The PDK used here is IHP SG13G2 with a modified .lib file: the timing, capacitance and power values were changed, while the .lef, .gds and wire RC files are unchanged. All results below are for the modified .lib, and differ from what the original PDK gives.

<file path="src/rtl/mem_port_arbiter.sv">
// mem_port_arbiter: shares one single-ported, fixed-latency memory between the
// fetch stage (read only) and the memory stage (read/write).
//
// Each access runs Idle -> Access (MEM_LATENCY cycles) -> Done (one cycle). The
// owner, address, write flag and store data are latched in Idle, so the memory
// bus never sees a combinational path from the request inputs.
//
// Build option: define MEM_PORT_ARBITER_RR_EN for round-robin arbitration when
// both ports request together; by default the data port always wins.

module mem_port_arbiter #(
  parameter int unsigned MEM_LATENCY = 4,
  parameter int unsigned ADDR_W      = 16,
  parameter int unsigned DATA_W      = 16
) (
  input  logic              clk,
  input  logic              rst,
  input  logic              if_req,
  input  logic [ADDR_W-1:0] if_addr,
  output logic [DATA_W-1:0] if_rdata,
  output logic              if_done,
  output logic              if_stall,
  input  logic              dm_req,
  input  logic              dm_wr,
  input  logic [ADDR_W-1:0] dm_addr,
  input  logic [DATA_W-1:0] dm_wdata,
  output logic [DATA_W-1:0] dm_rdata,
  output logic              dm_done,
  output logic              dm_stall,
  output logic              mem_en,
  output logic              mem_wr,
  output logic [ADDR_W-1:0] mem_addr,
  output logic [DATA_W-1:0] mem_wdata,
  input  logic [DATA_W-1:0] mem_rdata,
  output logic              err
);

  typedef enum logic [1:0] {
    StIdle,
    StAccess,
    StDone
  } state_e;

  // Access cycles are counted down to zero, so the load value is one less.
  localparam logic [3:0] CountInit = 4'(MEM_LATENCY - 1);

  state_e            state_q, state_d;
  logic [3:0]        count_q, count_d;
  logic              owner_q, owner_d;  // 1: data port owns the access
  logic              wr_q, wr_d;
  logic [ADDR_W-1:0] addr_q, addr_d;
  logic [DATA_W-1:0] wdata_q, wdata_d;
  logic [DATA_W-1:0] if_rdata_q, if_rdata_d;
  logic [DATA_W-1:0] dm_rdata_q, dm_rdata_d;
  logic              err_q, err_d;
  logic              grant_dm;
  logic              owner_req;

`ifdef MEM_PORT_ARBITER_RR_EN
  logic last_q, last_d;  // last owner, 1: data port

  // Contended requests go to the port that did not own the previous access.
  always_comb begin
    grant_dm = dm_req & (~if_req | ~last_q);
  end

  // Last-owner register, starts as if fetch had just been served.
  always_ff @(posedge clk) begin
    if (rst) begin
      last_q <= 1'b0;
    end else begin
      last_q <= last_d;
    end
  end
`else
  // Data port has fixed priority so the older instruction always drains.
  always_comb begin
    grant_dm = dm_req;
  end
`endif

  // Request level of whichever port owns the access in flight.
  always_comb begin
    owner_req = owner_q ? dm_req : if_req;
  end

  // Next-state, transaction latch and read-data capture.
  always_comb begin
    state_d    = state_q;
    count_d    = count_q;
    owner_d    = owner_q;
    wr_d       = wr_q;
    addr_d     = addr_q;
    wdata_d    = wdata_q;
    if_rdata_d = if_rdata_q;
    dm_rdata_d = dm_rdata_q;
    err_d      = err_q;
`ifdef MEM_PORT_ARBITER_RR_EN
    last_d     = last_q;
`endif

    unique case (state_q)
      StIdle: begin
        if (if_req || dm_req) begin
          owner_d = grant_dm;
          // Fetch never writes, whatever dm_wr happens to be.
          wr_d    = grant_dm & dm_wr;
          addr_d  = grant_dm ? dm_addr : if_addr;
          wdata_d = grant_dm ? dm_wdata : '0;
          count_d = CountInit;
          state_d = StAccess;
`ifdef MEM_PORT_ARBITER_RR_EN
          last_d  = grant_dm;
`endif
        end
      end

      StAccess: begin
        // Dropping the request mid-access is a protocol error; the access
        // still completes because a write cannot be recalled.
        if (!owner_req) begin
          err_d = 1'b1;
        end
        if (count_q == 4'd0) begin
          if (!wr_q) begin
            if (owner_q) begin
              dm_rdata_d = mem_rdata;
            end else begin
              if_rdata_d = mem_rdata;
            end
          end
          state_d = StDone;
        end else begin
          count_d = count_q - 4'd1;
        end
      end

      StDone: begin
        state_d = StIdle;
      end

      default: begin
        state_d = StIdle;
      end
    endcase
  end

  // State and datapath registers with synchronous reset.
  always_ff @(posedge clk) begin
    if (rst) begin
      state_q    <= StIdle;
      count_q    <= '0;
      owner_q    <= 1'b0;
      wr_q       <= 1'b0;
      addr_q     <= '0;
      wdata_q    <= '0;
      if_rdata_q <= '0;
      dm_rdata_q <= '0;
      err_q      <= 1'b0;
    end else begin
      state_q    <= state_d;
      count_q    <= count_d;
      owner_q    <= owner_d;
      wr_q       <= wr_d;
      addr_q     <= addr_d;
      wdata_q    <= wdata_d;
      if_rdata_q <= if_rdata_d;
      dm_rdata_q <= dm_rdata_d;
      err_q      <= err_d;
    end
  end

  // Outputs decode from registered state; only the stalls see the requests.
  always_comb begin
    mem_en    = (state_q == StAccess);
    mem_wr    = (state_q == StAccess) & wr_q;
    mem_addr  = addr_q;
    mem_wdata = wdata_q;
    if_done   = (state_q == StDone) & ~owner_q;
    dm_done   = (state_q == StDone) & owner_q;
    if_rdata  = if_rdata_q;
    dm_rdata  = dm_rdata_q;
    err       = err_q;
    if_stall  = if_req & ~if_done;
    dm_stall  = dm_req & ~dm_done;
  end

endmodule

</file>
<file path="config.mk">
export PLATFORM = ihp-sg13g2
export DESIGN_NAME = mem_port_arbiter
export DESIGN_NICKNAME = d
export VERILOG_FILES = /design/src/rtl/mem_port_arbiter.sv
export SDC_FILE = /design/constraint.sdc
export NUM_CORES = 1
export LEC_CHECK = 0
export BUFFER_PORTS_ARGS = -buffer_cell sg13g2_buf_4
export CORE_AREA = 35 35 190 131
export CTS_CLUSTER_SIZE = 4
export DETAILED_ROUTE_END_ITERATION = 6
export DIE_AREA = 0 0 225 166
export GPL_TIMING_DRIVEN = 1
export LIB_FILES = /design/modified/sg13g2_stdcell_typ_1p20V_25C.lib
export PLACE_DENSITY = 0.85
export SYNTH_ARGS = -nofsm -noshare
export SYNTH_HDL_FRONTEND = slang
export SYNTH_SLANG_ARGS = --single-unit
export TNS_END_PERCENT = 20
</file>
<file path="constraint.sdc">
create_clock -name clk -period 1.3 [get_ports clk]
set_input_delay 0.065 -clock clk [delete_from_list [all_inputs] [get_ports clk]]
set_output_delay 0.065 -clock clk [all_outputs]
set_load 0.005 [all_outputs]
</file>
<file path="ihp-sg13g2_excerpts/config.mk">
# Excerpt of ihp-sg13g2/config.mk
# The design's config.mk overrides what is set with ?=.
export DONT_USE_CELLS += \
sg13g2_lgcp_1 \
sg13g2_sighold \
sg13g2_slgcp_1 \
sg13g2_dfrbp_2
export IO_PLACER_V ?= Metal2
export IO_PLACER_H ?= Metal3
export MIN_ROUTING_LAYER    ?= Metal2
export MAX_ROUTING_LAYER    ?= Metal5
</file>
<file path="ihp-sg13g2_excerpts/tech.lef">
# Excerpt of ihp-sg13g2/lef/sg13g2_tech.lef
LAYER Metal1
  TYPE ROUTING ;
  DIRECTION HORIZONTAL ;
  PITCH 0.42 ;
  WIDTH 0.16 ;
END Metal1
LAYER Metal2
  TYPE ROUTING ;
  DIRECTION VERTICAL ;
  PITCH 0.48 ;
  WIDTH 0.20 ;
END Metal2
LAYER Metal3
  TYPE ROUTING ;
  DIRECTION HORIZONTAL ;
  PITCH 0.42 ;
  WIDTH 0.20 ;
END Metal3
LAYER Metal4
  TYPE ROUTING ;
  DIRECTION VERTICAL ;
  PITCH 0.48 ;
  WIDTH 0.20 ;
END Metal4
LAYER Metal5
  TYPE ROUTING ;
  DIRECTION HORIZONTAL ;
  PITCH 0.42 ;
  WIDTH 0.20 ;
END Metal5
# Excerpt of ihp-sg13g2/lef/sg13g2_stdcell.lef
SITE CoreSite
  CLASS CORE ;
  SIZE 0.48 BY 3.78 ;
END CoreSite
</file>
<file path="ihp-sg13g2_excerpts/setRC.tcl">
# Excerpt of ihp-sg13g2/setRC.tcl
# kohm/um and pF/um, for estimates until the routed wires are extracted.
set_layer_rc -layer Metal2 -resistance 2.53519E-03 -capacitance 1.69121E-04
set_layer_rc -layer Metal3 -resistance 1.54329E-03 -capacitance 1.82832E-04
set_layer_rc -layer Metal4 -resistance 6.31424E-04 -capacitance 1.66454E-04
set_layer_rc -layer Metal5 -resistance 6.84051E-04 -capacitance 8.57431E-05
set_wire_rc -signal -resistance 2.07259E-03 -capacitance 1.73072E-04
set_wire_rc -clock -resistance 2.48603E-03 -capacitance 1.44812E-04
</file>
<file path="ihp-sg13g2_excerpts/modified/cells.lib">
/* modified .lib: these are not the original PDK's values */
/* An excerpt, not the whole library; the values are the modified ones that the flow read. It holds,
   for a selection of cell families, the type with the most total area after synthesis. It also
   covers part of the worst setup path after synthesis. Some of that path's arcs have their delay
   table, with only the index points near the path's slews and loads. Where several tables fit an
   arc's edges, the slowest sets its delay; tables that set no delay on this path are left out. The
   other tables are samples, cut to their first index points. Other cells, attributes and tables are
   omitted. */
/* /design/modified/sg13g2_stdcell_typ_1p20V_25C.lib (modified) */
library (sg13g2_stdcell_typ_1p20V_25C) {
  delay_model : table_lookup;
  capacitive_load_unit (1,pf);
  leakage_power_unit : "1pW";
  time_unit : "1ns";
  voltage_unit : "1V";
  input_threshold_pct_fall : 50;
  input_threshold_pct_rise : 50;
  nom_voltage : 1.2;
  output_threshold_pct_fall : 50;
  output_threshold_pct_rise : 50;
  slew_lower_threshold_pct_fall : 20;
  slew_lower_threshold_pct_rise : 20;
  slew_upper_threshold_pct_fall : 80;
  slew_upper_threshold_pct_rise : 80;
  power_lut_template (POWER_7x7ds1) {
    variable_1 : input_transition_time;
    variable_2 : total_output_net_capacitance;
  }
  lu_table_template (TIMING_DELAY_7x7ds1) {
    variable_1 : input_net_transition;
    variable_2 : total_output_net_capacitance;
  }
  power_lut_template (passive_POWER_7x1ds1) {
    variable_1 : input_transition_time;
  }
  cell (sg13g2_a21oi_1) {
    area : 9.072;
    cell_leakage_power : 191.177;
    pin (Y) {
      direction : "output";
      function : "!((A1*A2)+B1)";
      timing () {
        related_pin : "A1";
        timing_sense : negative_unate;
        timing_type : combinational;
        cell_rise (TIMING_DELAY_7x7ds1) {
          index_1 ("0.0186, 0.0966");
          index_2 ("0.001, 0.0234");
          values ( \
            "0.0501939, 0.191212", \
            "0.0777331, 0.225943" \
          );
        }
      }
    }
    pin (A1) {
      direction : "input";
      capacitance : 0.00328517;
    }
    pin (A2) {
      direction : "input";
      capacitance : 0.00332394;
    }
    pin (B1) {
      direction : "input";
      capacitance : 0.00313734;
    }
  }
  cell (sg13g2_and2_1) {
    area : 9.072;
    cell_leakage_power : 184.397;
    pin (X) {
      direction : "output";
      function : "(A*B)";
      timing () {
        related_pin : "A";
        timing_sense : positive_unate;
        timing_type : combinational;
        cell_rise (TIMING_DELAY_7x7ds1) {
          index_1 ("0.0186, 0.0966, 0.174");
          index_2 ("0.001, 0.0234, 0.039");
          values ( \
            "0.0735902, 0.149941, 0.198451", \
            "0.109321, 0.186752, 0.235178", \
            "0.132768, 0.211116, 0.259793" \
          );
        }
      }
    }
    pin (A) {
      direction : "input";
      capacitance : 0.00249171;
    }
    pin (B) {
      direction : "input";
      capacitance : 0.0024854;
    }
  }
  cell (sg13g2_buf_1) {
    area : 7.2576;
    cell_leakage_power : 210.705;
    pin (X) {
      direction : "output";
      function : "A";
    }
    pin (A) {
      direction : "input";
      capacitance : 0.00181071;
    }
  }
  cell (sg13g2_buf_4) {
    area : 14.5152;
    pin (X) {
      direction : "output";
      function : "A";
      timing () {
        related_pin : "A";
        timing_sense : positive_unate;
        timing_type : combinational;
        cell_fall (TIMING_DELAY_7x7ds1) {
          index_1 ("0.0186, 0.0966");
          index_2 ("0.001, 0.0936, 0.156");
          values ( \
            "0.0636935, 0.129179, 0.1653", \
            "0.101842, 0.168356, 0.204637" \
          );
        }
      }
    }
    pin (A) {
      direction : "input";
      capacitance : 0.00296172;
    }
  }
  cell (sg13g2_buf_8) {
    area : 23.5872;
    pin (X) {
      direction : "output";
      function : "A";
      timing () {
        related_pin : "A";
        timing_sense : positive_unate;
        timing_type : combinational;
        cell_rise (TIMING_DELAY_7x7ds1) {
          index_1 ("0.174, 0.3294, 0.6408");
          index_2 ("0.001, 0.1872, 0.312");
          values ( \
            "0.120642, 0.198141, 0.242638", \
            "0.156921, 0.238973, 0.283109", \
            "0.206942, 0.298741, 0.34216" \
          );
        }
      }
    }
    pin (A) {
      direction : "input";
      capacitance : 0.00685262;
    }
  }
  cell (sg13g2_dfrbpq_1) {
    area : 48.9888;
    cell_leakage_power : 806.615;
    pin (Q) {
      direction : "output";
      function : "IQ";
      timing () {
        related_pin : "CLK";
        timing_sense : non_unate;
        timing_type : rising_edge;
        cell_fall (TIMING_DELAY_7x7ds1) {
          index_1 ("0.0186, 0.0966, 0.174");
          index_2 ("0.001, 0.0234, 0.039");
          values ( \
            "0.215999, 0.292765, 0.341223", \
            "0.268652, 0.345594, 0.394244", \
            "0.304048, 0.38095, 0.429547" \
          );
        }
      }
    }
    pin (CLK) {
      direction : "input";
      capacitance : 0.00290816;
      internal_power () {
        rise_power (passive_POWER_7x1ds1) {
          index_1 ("0.0186, 0.0966, 0.174");
          values ( \
            "0.0079537, 0.00767556, 0.00769457" \
          );
        }
      }
    }
    pin (D) {
      direction : "input";
      capacitance : 0.0014906;
    }
    pin (RESET_B) {
      direction : "input";
      capacitance : 0.00534099;
    }
    ff (IQ,IQN) {
      clear : "RESET_B'";
      clocked_on : "CLK";
      next_state : "D";
    }
  }
  cell (sg13g2_inv_1) {
    area : 5.4432;
    cell_leakage_power : 93.2447;
    pin (Y) {
      direction : "output";
      function : "!(A)";
      timing () {
        related_pin : "A";
        timing_sense : negative_unate;
        timing_type : combinational;
        cell_rise (TIMING_DELAY_7x7ds1) {
          index_1 ("0.0186, 0.0966");
          index_2 ("0.001, 0.0234");
          values ( \
            "0.0292019, 0.120554", \
            "0.0565634, 0.180878" \
          );
        }
      }
    }
    pin (A) {
      direction : "input";
      capacitance : 0.00240866;
    }
  }
  cell (sg13g2_mux2_1) {
    area : 18.144;
    cell_leakage_power : 399.069;
    pin (X) {
      direction : "output";
      function : "(!S*A0)+(S*A1)";
      timing () {
        related_pin : "S";
        timing_sense : negative_unate;
        timing_type : combinational;
        when : "(A0 * !A1)";
        cell_fall (TIMING_DELAY_7x7ds1) {
          index_1 ("0.0186, 0.0966");
          index_2 ("0.001, 0.0234, 0.039");
          values ( \
            "0.117816, 0.173981, 0.204689", \
            "0.146193, 0.202297, 0.233109" \
          );
        }
      }
      internal_power () {
        related_pin : "S";
        rise_power (POWER_7x7ds1) {
          index_1 ("0.0186, 0.0966, 0.174");
          index_2 ("0.001, 0.0234");
          values ( \
            "0.00471992, 0.00491783", \
            "0.00467242, 0.0048603", \
            "0.0046562, 0.00480726" \
          );
        }
      }
    }
    pin (A0) {
      direction : "input";
      capacitance : 0.00219663;
    }
    pin (A1) {
      direction : "input";
      capacitance : 0.00227884;
    }
    pin (S) {
      direction : "input";
      capacitance : 0.00398974;
    }
  }
  cell (sg13g2_nand3_1) {
    area : 9.072;
    cell_leakage_power : 95.0314;
    pin (Y) {
      direction : "output";
      function : "!(A*B*C)";
      timing () {
        related_pin : "A";
        timing_sense : negative_unate;
        timing_type : combinational;
        cell_rise (TIMING_DELAY_7x7ds1) {
          index_1 ("0.0186, 0.0966");
          index_2 ("0.001, 0.0234");
          values ( \
            "0.0309985, 0.108159", \
            "0.059646, 0.160165" \
          );
        }
      }
    }
    pin (A) {
      direction : "input";
      capacitance : 0.00270698;
    }
    pin (B) {
      direction : "input";
      capacitance : 0.00282892;
    }
    pin (C) {
      direction : "input";
      capacitance : 0.00280042;
    }
  }
  cell (sg13g2_nor2b_1) {
    area : 9.072;
    cell_leakage_power : 244.885;
    pin (Y) {
      direction : "output";
      function : "!(A+!B_N)";
      internal_power () {
        related_pin : "B_N";
        rise_power (POWER_7x7ds1) {
          index_1 ("0.0186, 0.0966, 0.174");
          index_2 ("0.001, 0.0234");
          values ( \
            "0.00253219, 0.00262926", \
            "0.00247437, 0.00259861", \
            "0.00245501, 0.00256913" \
          );
        }
      }
    }
    pin (A) {
      direction : "input";
      capacitance : 0.00306965;
    }
    pin (B_N) {
      direction : "input";
      capacitance : 0.00237923;
    }
  }
  cell (sg13g2_nor4_2) {
    area : 21.7728;
    pin (Y) {
      direction : "output";
      function : "!(A+B+C+D)";
      timing () {
        related_pin : "D";
        timing_sense : negative_unate;
        timing_type : combinational;
        cell_rise (TIMING_DELAY_7x7ds1) {
          index_1 ("0.0186, 0.0966");
          index_2 ("0.001, 0.0468, 0.078");
          values ( \
            "0.0884176, 0.482678, 0.744968", \
            "0.122883, 0.519054, 0.782358" \
          );
        }
      }
    }
    pin (A) {
      direction : "input";
      capacitance : 0.00604682;
    }
    pin (B) {
      direction : "input";
      capacitance : 0.00600302;
    }
    pin (C) {
      direction : "input";
      capacitance : 0.00595566;
    }
    pin (D) {
      direction : "input";
      capacitance : 0.00581067;
    }
  }
  cell (sg13g2_o21ai_1) {
    area : 9.072;
    cell_leakage_power : 157.034;
    pin (Y) {
      direction : "output";
      function : "!((A1+A2)*B1)";
      timing () {
        related_pin : "A1";
        timing_sense : negative_unate;
        timing_type : combinational;
        cell_rise (TIMING_DELAY_7x7ds1) {
          index_1 ("0.0186, 0.0966, 0.174");
          index_2 ("0.001, 0.0234");
          values ( \
            "0.0741941, 0.248226", \
            "0.105837, 0.284196", \
            "0.126411, 0.314979" \
          );
        }
      }
    }
    pin (A1) {
      direction : "input";
      capacitance : 0.00310183;
    }
    pin (A2) {
      direction : "input";
      capacitance : 0.00307335;
    }
    pin (B1) {
      direction : "input";
      capacitance : 0.00295286;
    }
  }
  cell (sg13g2_or4_1) {
    area : 14.5152;
    cell_leakage_power : 230.843;
    pin (X) {
      direction : "output";
      function : "(A+B+C+D)";
      timing () {
        related_pin : "B";
        timing_sense : positive_unate;
        timing_type : combinational;
        cell_fall (TIMING_DELAY_7x7ds1) {
          index_1 ("0.0186, 0.0966");
          index_2 ("0.001, 0.0234, 0.039");
          values ( \
            "0.181325, 0.268258, 0.309495", \
            "0.207851, 0.294941, 0.336359" \
          );
        }
      }
    }
    pin (A) {
      direction : "input";
      capacitance : 0.00269136;
    }
    pin (B) {
      direction : "input";
      capacitance : 0.00259704;
    }
    pin (C) {
      direction : "input";
      capacitance : 0.00256297;
    }
    pin (D) {
      direction : "input";
      capacitance : 0.00247758;
    }
  }
  cell (sg13g2_tiehi) {
    area : 7.2576;
    cell_leakage_power : 79.5506;
    pin (L_HI) {
      direction : "output";
      function : "1";
    }
  }
}
</file>
(results with the modified .lib)
# Yosys cells after proc, flatten, opt, wreduce, memory -nomap -nowiden
# Index checks and enable logic that the tools add are counted.
# classes
n_addsub	1
n_eq_ne	5
muxes	9
bitwise	11
reduce_logical	10
# ops
op	n
2-to-1 mux 16 bit	2
2-to-1 mux 4 bit	2
one-hot mux 4 bit (2 select lines)	1
AND reduction 4 bit	2
bitwise AND 1 bit	6
AND reduction 2 bit	3
inverter 1 bit	5
zero test 4 bit	1
2-to-1 mux 2 bit	2
inequality test 2 bit (second input constant)	2
one-hot mux 2 bit (2 select lines)	1
subtractor 4 x 1 -> 4 bit (second input constant)	1
AND reduction 3 bit	1
equality test 2 x 1 -> 1 bit (second input constant)	1
equality test 2 bit (second input constant)	1
zero test 2 bit	1
inequality test 2 x 1 -> 1 bit (second input constant)	1
nonzero test 2 bit	1
logical OR 1 bit	1
2-to-1 mux 1 bit	1
# totals
ff_bits	73
in_bits	69
out_inout_bits	71
elab_cells	45

# Longest topological paths before layout
# logic_depth
ltp_word	4
depth_mapped	5
mapped_depth_nobuf	4

# Worst setup path after synthesis
# Ideal clock, no wire load.
# synth_path
path_kind	reg2reg
start	register count_q[0]
end	register dm_rdata_q[5] (netlist: dm_rdata[5])
setup_ns	0.168
arrival_time_ns	1.238
t_required_ns	1.132
setup_slack_ns	-0.107
path_stages_with_launch	6
n_path_buf	2
period_less_slack_ns	1.407
cell_sequence	dfrbpq_1 -> or4_1 -> buf_4 -> nor4_2 -> buf_8 -> mux2_1
# synth_via
elab_chain_len	2
# synth_lines
element	line_no	rtl
start, declared	48	logic [3:0] count_q, count_d;
start signal, assigned	162	count_q <= count_d;
zero test 4 bit	124	if (count_q == 4'd0) begin
AND reduction 4 bit (no source line)	-	
end signal, assigned	168	dm_rdata_q <= dm_rdata_d;
end, declared	54	logic [DATA_W-1:0] dm_rdata_q, dm_rdata_d;
# Every way passes these cells.
# A chain may end at the register's enable or synchronous reset.

# Worst setup path in the final report
# layout_path
start	register count_q[0]
end	register if_rdata_q[3] (netlist: if_rdata[3])
# layout_via
elab_chain_len	2
# layout_lines
element	line_no	rtl
zero test 4 bit	124	
AND reduction 4 bit (no source line)	-	
end signal, assigned	167	if_rdata_q <= if_rdata_d;
end, declared	53	logic [DATA_W-1:0] if_rdata_q, if_rdata_d;
# Every way passes these cells.

# Use of the excerpt's cells after synthesis
# synth_cells_by_type
cell	n	area_um2
dfrbpq_1	73	3576.2
mux2_1	48	870.9
nor2b_1	52	471.7
a21oi_1	38	344.7
buf_1	27	196.0
nand3_1	18	163.3
o21ai_1	18	163.3
buf_8	2	47.2
nor4_2	2	43.5
or4_1	2	29.0
and2_1	3	27.2
inv_1	5	27.2
buf_4	1	14.5
tiehi	1	7.3
other types (11)	53	502.6
all cells	343	6484.7

# Worst setup path after synthesis, arc by arc
# Ideal clock, no wire load.
# synth_launch
path_kind	reg2reg
launch_clock_arrival_ns	0.0000
# synth_path_arcs
cell	arc	edge_in_out	input_transition_ns	fanout	output_load_pF	cell_delay_ns
dfrbpq_1	CLK to Q	rise to fall	0.0000	6	0.0172	0.2588
or4_1	B to X	fall to fall	0.0851	1	0.0028	0.2111
buf_4	A to X	fall to fall	0.0417	5	0.0199	0.0884
nor4_2	D to Y	fall to rise	0.0315	7	0.0311	0.3536
buf_8	A to X	rise to rise	0.4535	10	0.0403	0.1950
mux2_1	S to X	rise to fall	0.0521	1	0.0015	0.1313
# synth_capture
arrival_time_ns	1.2382
t_required_ns	1.1315
setup_slack_ns	-0.1066

(results with the modified .lib)
==> results.json <==
{
  "die_area_mm2": 0.0374,
  "h-tree-depth": 4,
  "cp-startpoint": "count_q[0]",
  "antenna_found_initial": 0,
  "grt_pass1_wl_mm": 26.6,
  "place.port_buffers": 139,
  "worstSetupPathType": "flip-flop to flip-flop",
  "ios": 140,
  "dr.first_iter.drc_count": 185,
  "final_nets": 675,
  "clock.fmax_mhz": 768,
  "syn_area_mm2": 0.00648,
  "hold_viol": 0,
  "ff2ff_setup_slack_ps": -3,
  "avgSynthCellArea_um2": 18.9,
  "drv_fanout": 1,
  "clock_path_buffers": 2,
  "ant_nets": 0,
  "final_max_slew_viol_count": 0,
  "worst_slew_pin_slew_ps": 260,
  "r2r_cells": 4,
  "gp_congestion": 0.573,
  "finalPower_mw": 5.29,
  "slew-limit-headroom_pct": 89.6,
  "cts_buffers": 17,
  "final_layout_size_suffix_gt1_share_pct": 29.8,
  "hpwlAfterDp_mm": 15.1,
  "required_ps": 1400,
  "diodes": 0,
  "ys_seq_area_share_pct": 55.1,
  "grt_max_degree": 17,
  "die_x_um": 225,
  "synth-seq-cells": 73,
  "clk_latency_ps": 270,
  "grt_overflow": 0,
  "route.detailed.drc": 0,
  "area_delta_synth_final_pct": 56.8,
  "crit_path_end_kind": "flip-flop",
  "max-vdd-ir-drop_mv": 6.51,
  "setup_viol": 1,
  "cts_root_buffer": "buf_8",
  "track_usage_pct": 6.37,
  "worstPathArrival_ps": 1400,
  "skew_ps": 1.15,
  "hold_path_class": "input port to flip-flop",
  "grt_pass1_vias": 3503,
  "cts_tree": "done",
  "outcome": "finished, violations left",
  "finalSetupTns_ps": -2.55,
  "cap_violations": 0,
  "rsz0062_at_grt": "true",
  "crit_fanout": 7,
  "synth_warnings": 1,
  "die_h_um": 166,
  "wire_per_inst_um": 29.4,
  "violations": "fanout limit, setup timing",
  "via_per_inst": 5.29,
  "final_common_cell": "buf_4",
  "netlist_instances": 343,
  "fin_crit_ps": 1300,
  "layout_setup_ws_ps": -2.55,
  "synth_cell_types": 25,
  "taps": 0,
  "final_cell_mix": "149 x buf_4, 73 x tiehi, 71 x dfrbpq_1",
  "coreArea_mm2": 0.0140,
  "hold_path_depth": 3,
  "num_rows": 24,
  "start_kind": "flip-flop",
  "finalCritPeriodShare_pct": 100,
  "routed-via-count": 3232,
  "hp-start": "dm_wdata[14]",
  "leakage_nw": 514,
  "clock-sinks": 73,
  "r2r_start": "count_q[0]",
  "clk_pin_slew_ps": 30,
  "drt-pass1-iter-count": 4,
  "start_util_pct": 46.2,
  "power.density_mw_per_mm2": 520,
  "wirelength_mm": 18.0
}
area by class of cell:
| class | count | area [um2] |
|---|---|---|
| fill | 637 | 3850 |
| sequential | 73 | 3580 |
| multi-input combinational | 234 | 2640 |
| timing repair buffer | 202 | 2540 |
| clock buffer | 24 | 851 |
| tie | 73 | 530 |
| inverter | 5 | 29.0 |
state kept, by name (all words and copies together), names as in the netlist:
register   cells
dm_rdata      16
if_rdata      16
mem_addr      16
mem_wdata     16
count_q        4
state_q        2
err            1
owner_q        1
wr_q           1
repair_timing:
item,CTS,global route
gates resized for setup,2,11
hold buffers,1,2
endpoints found under the setup margin,4,43
setup buffers,0,2
endpoints found under the hold margin,1,2
pin swaps,0,2
cell families (layout without fill, tap and decap cells):
group | count (synthesis) | count (layout) | share of synthesized area [%]
flops | 73 | 73 | 55.1
other cells | 1 | 73 | 0.112
compound gates | 59 | 59 | 8.51
buf+inv | 35 | 231 | 4.39
simple gates | 127 | 127 | 18.4
mux | 48 | 48 | 13.4
critical path, stage by stage (launching register included):
cell	delay, ps
dfrbpq_2	250
or4_1	250
nor4_2	270
buf_2	210
mux2_1	160
report_power, final:
group / internal [mW] / switching [mW]
clock network: 1.42 / 0.704
logic: 0.337 / 0.412
registers: 2.36 / 0.0641
total: 4.11 / 1.18
cells in the mapped netlist:
master / number / area [um2]
a21oi_1: 38 / 345
a221oi_1: 3 / 43.5
and2_1: 3 / 27.2
and3_1: 1 / 12.7
and4_1: 1 / 14.5
buf_1: 27 / 196
buf_4: 1 / 14.5
buf_8: 2 / 47.2
dfrbpq_1: 73 / 3580
inv_1: 5 / 27.2
mux2_1: 48 / 871
nand2_1: 4 / 29.0
nand2b_1: 3 / 27.2
nand2b_2: 1 / 14.5
nand3_1: 18 / 163
nand4_1: 1 / 10.9
nor2_1: 3 / 21.8
nor2b_1: 52 / 472
nor3_1: 33 / 299
nor4_1: 1 / 10.9
nor4_2: 2 / 43.5
o21ai_1: 18 / 163
or2_1: 2 / 18.1
or4_1: 2 / 29.0
tiehi: 1 / 7.26
path summary, 6_finish.rpt:
check	end
hold / removal	mem_wdata[14]
setup / recovery	if_rdata[3]
hold reg to reg	err
setup reg to reg	if_rdata[3]
routing by layer:
| metal | wire length [um] | vias to the layer above | GRT usage, % |
|---|---|---|---|
| Metal1 | - | 1714 | - |
| Metal2 | 10400 | 1461 | 16.9 |
| Metal3 | 7230 | 57 | 9.35 |
| Metal4 | 346 | 0 | 0 |
| Metal5 | 0 | - | 0 |
per-stage QoR:
step	cells	area [um2]	util (%)	setup WS, ps	hold WS (ps)
2_1_floorplan	415	7010	-	-89.8	215
3_3_place_gp	582	9200	65.6	40.1	286
3_5_place_dp	582	9200	65.6	-0.210	289
4_1_cts	607	10100	71.8	7.55	1.33
5_1_grt	611	10200	72.5	-57.4	5.44
6_report	611	10200	72.5	-2.55	23.6
Power figures use the tool's default switching activity.
